### src/rtl/lif_pkg.sv
// Shared definitions for the LIF layer: sequencer FSM encoding and the default
// datapath widths common to the sequencer and the LIF unit.
package lif_pkg;

  typedef enum logic [1:0] {
    IDLE,
    RUN,
    DRAIN,
    READOUT
  } seq_state_t;

  localparam int MEM_WIDTH   = 24;
  localparam int IN_WIDTH    = 18;
  localparam int COUNT_WIDTH = 4;

endpackage

### src/rtl/lif_state_sequencer_if.sv
// Signal bundle of the LIF state sequencer: current input, LIF unit issue and
// writeback ports, spike-count readout stream and status.
interface lif_state_sequencer_if #(
  parameter int NUM_NEURONS = 16,
  parameter int MEM_WIDTH   = lif_pkg::MEM_WIDTH,
  parameter int IN_WIDTH    = lif_pkg::IN_WIDTH,
  parameter int COUNT_WIDTH = lif_pkg::COUNT_WIDTH
);
  localparam int IDX_W = $clog2(NUM_NEURONS);

  logic                   cur_valid;
  logic                   cur_ready;
  logic [IN_WIDTH-1:0]    cur_data;

  logic                   lif_valid_in;
  logic [IN_WIDTH-1:0]    lif_i_in;
  logic [MEM_WIDTH-1:0]   lif_v_old;
  logic [COUNT_WIDTH-1:0] lif_cnt_old;
  logic                   lif_valid_out;
  logic [MEM_WIDTH-1:0]   lif_v_new;
  logic [COUNT_WIDTH-1:0] lif_cnt_new;

  logic                   step_done;
  logic                   rd_start;
  logic                   cnt_valid;
  logic                   cnt_ready;
  logic [COUNT_WIDTH-1:0] cnt_data;
  logic [IDX_W-1:0]       cnt_idx;
  logic                   cnt_last;
  logic                   busy;

  modport master (
    input  cur_valid, cur_data, lif_valid_out, lif_v_new, lif_cnt_new,
           rd_start, cnt_ready,
    output cur_ready, lif_valid_in, lif_i_in, lif_v_old, lif_cnt_old,
           step_done, cnt_valid, cnt_data, cnt_idx, cnt_last, busy
  );

  modport slave (
    output cur_valid, cur_data, lif_valid_out, lif_v_new, lif_cnt_new,
           rd_start, cnt_ready,
    input  cur_ready, lif_valid_in, lif_i_in, lif_v_old, lif_cnt_old,
           step_done, cnt_valid, cnt_data, cnt_idx, cnt_last, busy
  );

endinterface

### src/rtl/lif_wb_delay.sv
// Delay line carrying the issued neuron index alongside the LIF unit pipeline,
// so the index emerges in the same cycle as the unit's result strobe.
module lif_wb_delay #(
  parameter int LIF_LATENCY = 1,
  parameter int IDX_W       = 4
) (
  input  logic             clk,
  input  logic             rst_n,
  input  logic [IDX_W-1:0] issue_idx,
  output logic [IDX_W-1:0] wb_idx
);

  logic [LIF_LATENCY*IDX_W-1:0] line;

  generate
    if (LIF_LATENCY == 1) begin : g_single
      always_ff @(posedge clk) begin
        if (!rst_n) line <= '0;
        else        line <= issue_idx;
      end
    end else begin : g_multi
      always_ff @(posedge clk) begin
        if (!rst_n) line <= '0;
        else        line <= {line[(LIF_LATENCY-1)*IDX_W-1:0], issue_idx};
      end
    end
  endgenerate

  assign wb_idx = line[LIF_LATENCY*IDX_W-1 -: IDX_W];

endmodule

### src/rtl/lif_state_sequencer.sv
// Owns per-neuron membrane and spike-count state, issues one neuron per
// accepted current to the LIF unit, writes results back, and streams counts.
module lif_state_sequencer #(
  parameter int NUM_NEURONS = 16,
  parameter int MEM_WIDTH   = lif_pkg::MEM_WIDTH,
  parameter int IN_WIDTH    = lif_pkg::IN_WIDTH,
  parameter int COUNT_WIDTH = lif_pkg::COUNT_WIDTH,
  parameter int LIF_LATENCY = 1
) (
  input  logic                  clk,
  input  logic                  rst_n,
  lif_state_sequencer_if.master bus
);
  import lif_pkg::*;

  localparam int               IDX_W    = $clog2(NUM_NEURONS);
  localparam int               OUT_W    = $clog2(LIF_LATENCY + 2);
  localparam logic [IDX_W-1:0] LAST_IDX = IDX_W'(NUM_NEURONS - 1);

  seq_state_t             state, state_next;
  logic [MEM_WIDTH-1:0]   v_mem [NUM_NEURONS];
  logic [COUNT_WIDTH-1:0] c_mem [NUM_NEURONS];
  logic [IDX_W-1:0]       k, issue_idx, wb_idx;
  logic [OUT_W-1:0]       outstanding;
  logic                   cur_fire, rd_fire, cnt_fire, wb_en, drain_done;

  always_comb begin
    state_next    = state;
    cur_fire      = 1'b0;
    rd_fire       = 1'b0;
    drain_done    = 1'b0;
    bus.cur_ready = 1'b0;
    cnt_fire      = (state == READOUT) && bus.cnt_valid && bus.cnt_ready;
    case (state)
      IDLE: begin
        bus.cur_ready = !bus.rd_start;
        if (bus.rd_start) begin
          rd_fire    = 1'b1;
          state_next = READOUT;
        end else if (bus.cur_valid) begin
          cur_fire   = 1'b1;
          state_next = RUN;
        end
      end
      RUN: begin
        bus.cur_ready = 1'b1;
        if (bus.cur_valid) begin
          cur_fire = 1'b1;
          if (k == LAST_IDX) state_next = DRAIN;
        end
      end
      DRAIN: begin
        if (outstanding == '0) begin
          drain_done = 1'b1;
          state_next = IDLE;
        end
      end
      READOUT: begin
        if (cnt_fire && bus.cnt_last) state_next = IDLE;
      end
      default: state_next = IDLE;
    endcase
  end

  assign bus.busy = (state != IDLE);
  assign wb_en    = bus.lif_valid_out && (outstanding != '0);

  always_ff @(posedge clk) begin
    if (!rst_n) state <= IDLE;
    else        state <= state_next;
  end

  lif_wb_delay #(
    .LIF_LATENCY (LIF_LATENCY),
    .IDX_W       (IDX_W)
  ) u_wb_delay (
    .clk       (clk),
    .rst_n     (rst_n),
    .issue_idx (issue_idx),
    .wb_idx    (wb_idx)
  );

  // Outstanding counts from acceptance rather than from lif_valid_in, so a
  // final gapped current cannot let DRAIN see zero before its issue.
  always_ff @(posedge clk) begin
    if (!rst_n) begin
      k                <= '0;
      issue_idx        <= '0;
      outstanding      <= '0;
      bus.lif_valid_in <= 1'b0;
      bus.lif_i_in     <= '0;
      bus.lif_v_old    <= '0;
      bus.lif_cnt_old  <= '0;
      bus.step_done    <= 1'b0;
      bus.cnt_valid    <= 1'b0;
      bus.cnt_data     <= '0;
      bus.cnt_idx      <= '0;
      bus.cnt_last     <= 1'b0;
      for (int unsigned i = 0; i < NUM_NEURONS; i++) begin
        v_mem[i] <= '0;
        c_mem[i] <= '0;
      end
    end else begin
      bus.lif_valid_in <= cur_fire;
      bus.step_done    <= drain_done;
      outstanding      <= outstanding + OUT_W'(cur_fire) - OUT_W'(wb_en);

      if (cur_fire) begin
        bus.lif_i_in    <= IN_WIDTH'(bus.cur_data);
        bus.lif_v_old   <= v_mem[k];
        bus.lif_cnt_old <= c_mem[k];
        issue_idx       <= k;
        k               <= (k == LAST_IDX) ? '0 : k + 1'b1;
      end

      if (wb_en) begin
        v_mem[wb_idx] <= bus.lif_v_new;
        c_mem[wb_idx] <= bus.lif_cnt_new;
      end

      if (rd_fire) begin
        bus.cnt_valid <= 1'b1;
        bus.cnt_data  <= c_mem[0];
        bus.cnt_idx   <= '0;
        bus.cnt_last  <= 1'b0;
      end else if (cnt_fire) begin
        v_mem[bus.cnt_idx] <= '0;
        c_mem[bus.cnt_idx] <= '0;
        if (bus.cnt_last) begin
          bus.cnt_valid <= 1'b0;
          bus.cnt_data  <= '0;
          bus.cnt_idx   <= '0;
          bus.cnt_last  <= 1'b0;
        end else begin
          bus.cnt_data  <= c_mem[bus.cnt_idx + 1'b1];
          bus.cnt_idx   <= bus.cnt_idx + 1'b1;
          bus.cnt_last  <= ((bus.cnt_idx + 1'b1) == LAST_IDX);
        end
      end
    end
  end

endmodule
### src/flat_wrapper.sv
// flat-port wrapper written by rule: the top's interface ports become plain ports
module lif_state_sequencer_flat import lif_pkg::*;
#(
  parameter int NUM_NEURONS = 16,
  parameter int MEM_WIDTH   = lif_pkg::MEM_WIDTH,
  parameter int IN_WIDTH    = lif_pkg::IN_WIDTH,
  parameter int COUNT_WIDTH = lif_pkg::COUNT_WIDTH,
  parameter int LIF_LATENCY = 1
)
  (clk, rst_n, bus_cur_valid, bus_cur_data, bus_lif_valid_out, bus_lif_v_new, bus_lif_cnt_new, bus_rd_start, bus_cnt_ready, bus_cur_ready, bus_lif_valid_in, bus_lif_i_in, bus_lif_v_old, bus_lif_cnt_old, bus_step_done, bus_cnt_valid, bus_cnt_data, bus_cnt_idx, bus_cnt_last, bus_busy);
  lif_state_sequencer_if #(.NUM_NEURONS(NUM_NEURONS), .MEM_WIDTH(MEM_WIDTH), .IN_WIDTH(IN_WIDTH), .COUNT_WIDTH(COUNT_WIDTH)) bus_i ();
  input  logic clk;
  input  logic rst_n;
  input wire logic [$bits(bus_i.cur_valid)-1:0] bus_cur_valid;
  input wire logic [$bits(bus_i.cur_data)-1:0] bus_cur_data;
  input wire logic [$bits(bus_i.lif_valid_out)-1:0] bus_lif_valid_out;
  input wire logic [$bits(bus_i.lif_v_new)-1:0] bus_lif_v_new;
  input wire logic [$bits(bus_i.lif_cnt_new)-1:0] bus_lif_cnt_new;
  input wire logic [$bits(bus_i.rd_start)-1:0] bus_rd_start;
  input wire logic [$bits(bus_i.cnt_ready)-1:0] bus_cnt_ready;
  output wire logic [$bits(bus_i.cur_ready)-1:0] bus_cur_ready;
  output wire logic [$bits(bus_i.lif_valid_in)-1:0] bus_lif_valid_in;
  output wire logic [$bits(bus_i.lif_i_in)-1:0] bus_lif_i_in;
  output wire logic [$bits(bus_i.lif_v_old)-1:0] bus_lif_v_old;
  output wire logic [$bits(bus_i.lif_cnt_old)-1:0] bus_lif_cnt_old;
  output wire logic [$bits(bus_i.step_done)-1:0] bus_step_done;
  output wire logic [$bits(bus_i.cnt_valid)-1:0] bus_cnt_valid;
  output wire logic [$bits(bus_i.cnt_data)-1:0] bus_cnt_data;
  output wire logic [$bits(bus_i.cnt_idx)-1:0] bus_cnt_idx;
  output wire logic [$bits(bus_i.cnt_last)-1:0] bus_cnt_last;
  output wire logic [$bits(bus_i.busy)-1:0] bus_busy;
  assign bus_i.cur_valid = bus_cur_valid;
  assign bus_i.cur_data = bus_cur_data;
  assign bus_i.lif_valid_out = bus_lif_valid_out;
  assign bus_i.lif_v_new = bus_lif_v_new;
  assign bus_i.lif_cnt_new = bus_lif_cnt_new;
  assign bus_i.rd_start = bus_rd_start;
  assign bus_i.cnt_ready = bus_cnt_ready;
  assign bus_cur_ready = bus_i.cur_ready;
  assign bus_lif_valid_in = bus_i.lif_valid_in;
  assign bus_lif_i_in = bus_i.lif_i_in;
  assign bus_lif_v_old = bus_i.lif_v_old;
  assign bus_lif_cnt_old = bus_i.lif_cnt_old;
  assign bus_step_done = bus_i.step_done;
  assign bus_cnt_valid = bus_i.cnt_valid;
  assign bus_cnt_data = bus_i.cnt_data;
  assign bus_cnt_idx = bus_i.cnt_idx;
  assign bus_cnt_last = bus_i.cnt_last;
  assign bus_busy = bus_i.busy;
  lif_state_sequencer #(.NUM_NEURONS(NUM_NEURONS), .MEM_WIDTH(MEM_WIDTH), .IN_WIDTH(IN_WIDTH), .COUNT_WIDTH(COUNT_WIDTH), .LIF_LATENCY(LIF_LATENCY)) u_core (.clk(clk), .rst_n(rst_n), .bus(bus_i));
endmodule
### config.mk
export PLATFORM = ihp-sg13g2
export DESIGN_NAME = lif_state_sequencer_flat
export DESIGN_NICKNAME = d
export VERILOG_FILES = /design/src/rtl/lif_pkg.sv /design/src/rtl/lif_state_sequencer_if.sv /design/src/rtl/lif_wb_delay.sv /design/src/rtl/lif_state_sequencer.sv /design/src/flat_wrapper.sv
export SDC_FILE = /design/constraint.sdc
export NUM_CORES = 1
export LEC_CHECK = 0
export BUFFER_PORTS_ARGS = -buffer_cell sg13g2_buf_2
export CAP_MARGIN = 20
export CORE_MARGIN = 20
export CORE_UTILIZATION = 35
export DETAILED_ROUTE_END_ITERATION = 8
export MAX_ROUTING_LAYER = Metal4
export SLEW_MARGIN = 20
export SYNTH_ARGS = -nofsm -noshare
export SYNTH_HDL_FRONTEND = slang
export SYNTH_SLANG_ARGS = --single-unit
### constraint.sdc
create_clock -name clk -period 1.5 [get_ports clk]
set_clock_uncertainty 0.05 [all_clocks]
set_input_delay 0.225 -clock clk [delete_from_list [all_inputs] [get_ports clk]]
set_output_delay 0.225 -clock clk [all_outputs]
set_load 0.05 [all_outputs]
==> results of run 1 <==
-- routing by layer --
layer / vias to the layer above / wire (µm)
Metal1: 11800 / -
Metal2: 11300 / 63600
Metal3: 623 / 61700
Metal4: 0 / 5100
Metal5: - / 0
-- stage by stage --
| step | setup slack (ns) | cells |
|---|---|---|
| after floorplan | 0.126 | 3333 |
| after global placement | -0.0164 | 3633 |
| after detailed placement | -0.226 | 3634 |
| after CTS | 0.000198 | 3754 |
| after global routing | -0.00640 | 3760 |
| final | 0.0759 | 3760 |
-- flip-flops by register name, indices dropped and copies added (netlist names) --
| name | flops |
|---|---|
| u_core.v_mem | 384 |
| u_core.issue_idx | 4 |
| u_core.outstanding | 2 |
| u_core.bus.cnt_data | 4 |
| u_core.bus.step_done | 1 |
| u_core.u_wb_delay.wb_idx | 4 |
| u_core.bus.cnt_valid | 1 |
| u_core.bus.lif_i_in | 18 |
| u_core.c_mem | 64 |
| u_core.bus.cnt_last | 1 |
| u_core.bus.lif_v_old | 24 |
| u_core.state | 2 |
| u_core.bus.cnt_idx | 4 |
| u_core.bus.lif_valid_in | 1 |
| u_core.k | 4 |
| u_core.bus.lif_cnt_old | 4 |
-- worst register-to-register path: stages, from the launching register on --
cell      delay [ns]
dfrbpq_2        0.21
buf_8           0.11
buf_8           0.10
buf_2           0.13
mux4_1          0.25
mux2_1          0.12
a22oi_1         0.21
nand2_1         0.10
-- power by group through the flow --
stage / combinational [µW] / sequential (µW) / clock, µW
5_1_grt: 1990 / 19100 / 14600
6_report: 1850 / 19100 / 14100
3_5_place_dp: 1780 / 19200 / 0
2_1_floorplan: 1140 / 19300 / 0
4_1_cts: 1820 / 19100 / 14100
3_3_place_gp: 1780 / 19200 / 0
-- worst paths after layout --
check | startpoint | end | slack [ns] | depth (start not counted)
setup / recovery | rst_n | u_core.v_mem[2][21] | 0.08 | 9
hold / removal | bus_lif_v_new[22] | u_core.v_mem[5][22] | 0.06 | 3
setup reg to reg | u_core.k[1] | u_core.bus.lif_v_old[16] | 0.08 | 7
hold reg to reg | u_core.issue_idx[1] | u_core.u_wb_delay.wb_idx[1] | 0.22 | 1
-- placed cells by master, fill, tap and decap left out, types with 2 or more instances in the layout --
| master | instances |
|---|---|
| a22oi_1 | 25 |
| o21ai_1 | 31 |
| inv_1 | 13 |
| nand4_1 | 5 |
| nor3_2 | 6 |
| nor2_1 | 34 |
| and4_1 | 4 |
| and2_1 | 40 |
| nor2b_2 | 4 |
| buf_4 | 78 |
| a21oi_1 | 374 |
| a21o_1 | 3 |
| dlygate4sd3_1 | 22 |
| xor2_1 | 2 |
| nor3_1 | 11 |
| nor2b_1 | 23 |
| xnor2_1 | 3 |
| mux4_1 | 111 |
| a221oi_1 | 21 |
| buf_16 | 100 |
| nor4_2 | 4 |
| nand2b_1 | 8 |
| nand2_1 | 525 |
| nand3_1 | 472 |
| dfrbpq_1 | 519 |
| nor2_2 | 8 |
| buf_1 | 284 |
| and3_1 | 3 |
| buf_2 | 201 |
| nand2_2 | 3 |
| buf_8 | 91 |
| dfrbpq_2 | 3 |
| tiehi | 522 |
| mux2_1 | 52 |
| and2_2 | 8 |
| a21oi_2 | 140 |
-- cell type report --
type                    count  share of cell area, %
tie cells                 522                   6.03
multi-input cells        1925                   33.9
diodes                      1                0.00867
repair buffers            678                   12.1
flip-flops and latches    522                   40.7
inverters                  14                  0.124
clock buffers              98                   7.08
-- cells by family after synthesis --
family | after synthesis
compound gates | 594
xor+xnor | 5
other cells | 1
mux | 163
buf+inv | 364
flops | 522
simple gates | 1163
-- timing repair --
item / CTS / global route
pin swaps: 0 / 4
hold buffers: 22 / 0
endpoints found under the setup margin: 8 / 242
resized for setup: 1 / 24
setup buffers: 0 / 5
endpoints found under the hold margin: 22 / 0
-- synth_stat cells, types with 13 or more instances --
cell	count
nor2b_1	23
dfrbpq_1	522
nand2_1	526
nand3_1	472
buf_8	89
a21oi_2	140
a221oi_1	21
nor2_1	34
and2_1	44
a22oi_1	25
buf_4	58
buf_16	21
mux2_1	52
mux4_1	111
buf_1	109
a21oi_1	374
o21ai_1	31
inv_1	13
buf_2	73
==> impl_results.md, run 1 <==
* Result of the run: finished, violations left
* Violated checks: max-fanout violations
* Worst-path clk slew at 0.02 ns
* Detailed Route Iter0 Violations at 1411
* Metal3 Track Usage GR at 15.8%
* Total of warnings raised by yosys at 1
* Top-area cell type share of the netlist area at 48.9%
* P_sw at 5750 µW
* Largest family of logic cells by synthesized area: simple AND/OR/NAND/NOR gates
* Netlist Area Pre-Place at 52300 µm²
* First-pass iteration count of the detailed router at 5
* Fin Setup TNS at 0 ns
* Fill count at 8726
* Power Dens Cells at 558 nW/µm²
* Period minus WS final at 1.42 ns
* Crit path max-delay cell type: buf_1
* Synth-to-layout area growth at 20.1%
* Biggest fanout along the worst timing path at 8
* DRC Markers at 0
* Routing usage on Metal2 at 21.0%
* Int Pwr at 29300 µW
* Worst Path Arrival at 1.58 ns
* Sequential element share of the synthesized area at 48.9%
* Period utilization at 94.9%
* Clock sink count at 522
* Largest cells by area after synthesis: dfrbpq_1 (49%), nand3_1 (8.2%), mux4_1 (8.1%), nand2_1 (7.3%), a21oi_1 (6.5%)
* Kind of end point of the critical path: flip-flop
* Die extent in x at 427 µm
* Clock tree buffer depth at 3
* I/O pin count at 112
* TritonCTS clock tree: done
* Share of power burned in combinational logic at 5.3%
* Gate family responsible for the most delay along the worst path: buffers and inverters
* Nets@finish at 3798
* Library cell appearing most often on the critical path: buf_1
* Number of standard cells after synthesis at 2812
* Count of buffer and inverter cells on the critical path at 7
* Initial core utilization at 35.5%
* Global routing usage summed across all routing layers at 12.6%
* Post-synthesis compound-gate area fraction at 12.1%
* Detail Route Antenna Nets at 0
* Via total after detailed routing at 23700
* Classification of the worst-slack hold path: primary input to flip-flop
* Final Wtd Congestion at 0.636
* H-tree depth at 4
* Cell breakdown of the critical path: buf_2 -> buf_4 -> buf_8 -> buf_1 -> buf_1 -> buf_1 -> buf_1 -> nand3_1 -> a21oi_2
* Flops & latches, synth at 522
* Leakage power figure at 5.69 µW
* Antenna violations before repair at 1
* Switching share of power at 16.4%
* Max-Slew Margin vs Limit at 87.7%
* Die H at 427 µm
* Largest stage delay, worst path at 0.23 ns
* Post-route cell area at 62800 µm²
* Sum of routed wire length over all layers at 130000 µm
* Maximum vdd ir drop at 24000 µV
* DPL Wire Length at 99600 µm
* Most congested layer reported by global routing: Metal2
* Number of tap cells inserted at 0
* Required time at the worst-slack endpoint at 1.66 ns
* Utilization after layout at 42.6%
* Number of rows in the core area at 101
* Layout cell share with drive strength beyond 1 at 17.3%
* Floorplan die area at 182000 µm²
* Transition time at the pin with the least slew margin at 0.309 ns
* Hold Vio Cnt, Final at 0
* Worst-Skew Late Latency at 0.34 ns
* Max-fanout violation count at 1
* CP Launch Type: primary input
* Input/output buffers at 111
* Core Region at 147000 µm²
* Tot Pwr at 35000 µW
* Dominant synthesized flop cell: dfrbpq_1
* Global-route wire length before repair at 193000 µm
* Post-DR wirelength/cell at 34.7 µm
* Count of final setup violators at 0
* Metal4 GRT Util at 0.308%
* Cell accounting for the most synthesized area: dfrbpq_1
* Final Max Slew Viols at 0
* Maximum frequency from static timing analysis at 0.702 GHz
* Post-Route Hold Slack at 0.0551 ns
* Clock network power share at 40.3%
* Number of library cell types mapped by synthesis at 39
* Number of buffers created by CTS at 83
* Vias per inst at 6.31
* Sequential cell fraction of total power at 54.4%
* Area of the multi-input gates at 21300 µm²
* Register area at 25600 µm²
* Number of violations of the max-capacitance limit at 0
* Share of synthesized cell area in and, or, nand and nor gates at 18.6%
* Synthesized area per cell at 18.6 µm²
* Instance area at placement at 57800 µm²
* Vias in the first global route at 24500
* Maximum number of pins on one net before global-route repair at 17
* Category of the most critical setup path: primary input to flip-flop
* Xor and xnor fraction of the mapped netlist area at 0.139%
* Total gr overflow at 0
* Multiplexer share of the synthesized area at 9.89%
* Root buffer cell: buf_16
Note: power is estimated with default switching activity, not from simulation.
==> run 2: changes to the inputs <==
--- a/config.mk
+++ b/config.mk
@@ -11,6 +11,7 @@
 export CORE_UTILIZATION = 35
 export DETAILED_ROUTE_END_ITERATION = 8
 export MAX_ROUTING_LAYER = Metal4
+export SETUP_SLACK_MARGIN = 0.5
 export SLEW_MARGIN = 20
 export SYNTH_ARGS = -nofsm -noshare
 export SYNTH_HDL_FRONTEND = slang
==> run 2 against run 1 <==
  * The flow still finishes with violations (max-fanout violations)
  * Largest power group unchanged
  * Clock power about the same
  * Sequential power about the same
  * Largest cell class unchanged
  * Highest routed layer unchanged
  * Clock-buffer cell count unchanged
  * Hold slack worse by 0.0092 ns
  * Maximum frequency up 4.8%
  * Critical endpoint is now u_core.c_mem[0][1]
==> impl_results.md, run 2 (synthesized netlist as in run 1, its figures left out) <==
* Result of the run: finished, violations left (unchanged)
* Violated checks: max-fanout violations (unchanged)
* R2r startpoint: u_core.state[0] (was u_core.k[1])
* Floorplan die area at 182000 µm² (unchanged)
* Kind of end point of the critical path: flip-flop (unchanged)
* First-pass iteration count of the detailed router at 5 (unchanged)
* Number of violations of the max-capacitance limit at 0 (unchanged)
* Area of the multi-input gates at 23300 µm² (was 21300 µm²)
* Max-Slew Margin vs Limit at 86.1% (was 87.7%)
* Required time at the worst-slack endpoint at 1.68 ns (was 1.66 ns)
* Number of tap cells inserted at 0 (unchanged)
* Most common cell after layout, fill and taps aside: tiehi (was nand2_1)
* Nets@finish at 3984 (was 3798)
* CP Launch Type: flip-flop (was primary input)
* Maximum frequency from static timing analysis at 0.736 GHz (was 0.702 GHz)
* Count of final setup violators at 0 (unchanged)
* Biggest fanout along the worst timing path at 4 (was 8)
* Antenna violations before repair at 0 (was 1)
* Vias per inst at 6.32 (was 6.31)
* Top Registers: u_core.v_mem x384, u_core.c_mem x64, u_core.bus.lif_v_old x24 (unchanged)
* Classification of the worst-slack hold path: primary input to flip-flop (unchanged)
* Initial core utilization at 35.5% (unchanged)
* Worst-Skew Late Latency at 0.34 ns (about the same)
* Worst Hold End: u_core.v_mem[7][14] (was u_core.v_mem[5][22])
* Critical hold path startpoint: bus_lif_v_new[14] (was bus_lif_v_new[22])
* Final Wtd Congestion at 0.666 (was 0.636)
* Via total after detailed routing at 24900 (was 23700)
* DRC Markers at 0 (unchanged)
* Number of buffers created by CTS at 83 (unchanged)
* Core Region at 147000 µm² (unchanged)
* Clock tree buffer depth at 3 (unchanged)
* R2r worst-path depth at 9 (was 7)
* Hold Vio Cnt, Final at 0 (unchanged)
* Antenna Cells at 0 (was 1)
* Worst slack, placed at -0.0901 ns (was -0.226 ns)
* Post-route cell area at 72300 µm² (was 62800 µm²)
* Register area at 25600 µm² (about the same)
* Worst-case register-to-register setup slack at 0.14 ns (was 0.08 ns)
* Detailed Route Iter0 Violations at 1419 (was 1411)
* H-tree depth at 4 (unchanged)
* Number of cells on the worst hold path at 3 (unchanged)
* Category of the most critical setup path: flip-flop to flip-flop (was primary input to flip-flop)
* Fill count at 7926 (was 8726)
* Max-fanout violation count at 1 (unchanged)
* I/O pin count at 112 (unchanged)
* Global routing usage summed across all routing layers at 13.4% (was 12.6%)
* Instance area at placement at 60200 µm² (was 57800 µm²)
* Period utilization at 90.6% (was 94.9%)
* DPL Wire Length at 103000 µm (was 99600 µm)
* Root buffer cell: buf_16 (unchanged)
* Transition time at the pin with the least slew margin at 0.349 ns (was 0.309 ns)
* Layout cell share with drive strength beyond 1 at 31.6% (was 17.3%)
* Most used cells in the layout excluding fill and tap cells: tiehi (522), dfrbpq_1 (508), nand3_1 (472) (was nand2_1 (525), tiehi (522), dfrbpq_1 (519))
* Clock sink count at 522 (unchanged)
* TritonCTS clock tree: done (unchanged)
* Maximum vdd ir drop at 18300 µV (was 24000 µV)
* Leakage power figure at 5.40 µW (was 5.69 µW)
* Synth-to-layout area growth at 38.2% (was 20.1%)
* Worst Path Arrival at 1.53 ns (was 1.58 ns)
* Vias in the first global route at 25300 (was 24500)
* Number of rows in the core area at 101 (unchanged)
* Die H at 427 µm (unchanged)
* Sum of routed wire length over all layers at 143000 µm (was 130000 µm)
* Worst path setup slack after routing at 0.142 ns (was 0.0759 ns)
* Power Dens Cells at 491 nW/µm² (was 558 nW/µm²)
* Global-route wire length before repair at 203000 µm (was 193000 µm)
* Maximum number of pins on one net before global-route repair at 17 (unchanged)
* Detail Route Antenna Nets at 0 (unchanged)
* Final Max Slew Viols at 0 (unchanged)
* Period minus WS final at 1.36 ns (was 1.42 ns)
* Input/output buffers at 111 (unchanged)
* Number of flip-flops under the largest register name at 384 (unchanged)
* Worst-path clk slew at 0.03 ns (was 0.02 ns)
* Total gr overflow at 0 (unchanged)
* Die extent in x at 427 µm (unchanged)
* Unrepaired setup endpoints after global routing: yes
* Post-DR wirelength/cell at 36.2 µm (was 34.7 µm)
* Biggest register: u_core.v_mem (unchanged)
* Critical register-to-register path endpoint: u_core.c_mem[0][1] (was u_core.bus.lif_v_old[16])
run 2: changes by cell type in the layout (fill, tap and decap cells not counted), moves of 11 or more:
cell / delta
a21oi_1: -293
a21oi_2: +293
buf_8: +126
buf_16: +116
nand2_1: -63
nand2_2: +63
buf_4: -50
dfrbpq_1: -11
dfrbpq_2: +11
run 2: worst max-delay path by stage:
stage	to	start	cells after the start
after floorplan	u_core.v_mem[8][10]	u_core.bus.cnt_valid	9
after CTS	u_core.bus.lif_v_old[16]	u_core.k[1]	7
after global routing	u_core.v_mem[11][3]	u_core.outstanding[1]	8
after detailed placement	u_core.v_mem[12][18]	bus_cnt_ready	8
after global placement	u_core.v_mem[12][22]	bus_cnt_ready	8
final	u_core.c_mem[0][1]	u_core.state[0]	9
run 2: worst max-delay path, cell delays in order (launching register included):
cell and delay (ns):
dfrbpq_2 0.18, and4_2 0.21, nand2_2 0.13, nor3_2 0.14, buf_2 0.12, and2_2 0.14
buf_16 0.10, buf_1 0.08, buf_8 0.08, a21oi_2 0.02
run 2: what timing repair did:
action / in CTS / in global routing
setup endpoints to repair: 577 / 577
pin swaps: 72 / 104
gates resized for setup: 335 / 340
hold buffers: 25 / 0
hold endpoints to repair: 29 / 0
setup buffers: 96 / 68
run 2: power by group:
part / internal [µW] / switching, µW / total [µW]
registers: 19000 / 64.4 / 19100
logic: 1100 / 1160 / 2250
clock network: 9480 / 4660 / 14100
run 2: per-stage QoR:
| step | TNS [ns] | utilization (%) | hold slack (ns) | power (µW) | instances |
|---|---|---|---|---|---|
| CTS | 0 | 46.8 | 0.00589 | 35300 | 3877 |
| global placement | -1.43 | 40.8 | 0.210 | 21000 | 3658 |
| floorplan | 0 | - | 0.205 | 20500 | 3333 |
| detailed placement | -0.915 | 40.8 | 0.214 | 21100 | 3658 |
| global route | 0 | 49.1 | 0.0163 | 36100 | 3945 |
| finish | 0 | 49.1 | 0.0459 | 35500 | 3945 |
run 2: final cells by class:
| type | count | area share [%] |
|---|---|---|
| clock buffer | 98 | 6.15 |
| multi-input combinational | 1925 | 32.2 |
| sequential | 522 | 35.4 |
| tie | 522 | 5.24 |
| inverter | 14 | 0.131 |
| timing repair buffer | 864 | 20.9 |
run 2: per-layer routing:
layer,vias to the layer above,routed length [µm],track usage (%)
Metal3,762,67200,16.9
Metal2,12000,70300,22.4
Metal5,-,0,-
Metal4,0,5280,0.185
Metal1,12100,-,-
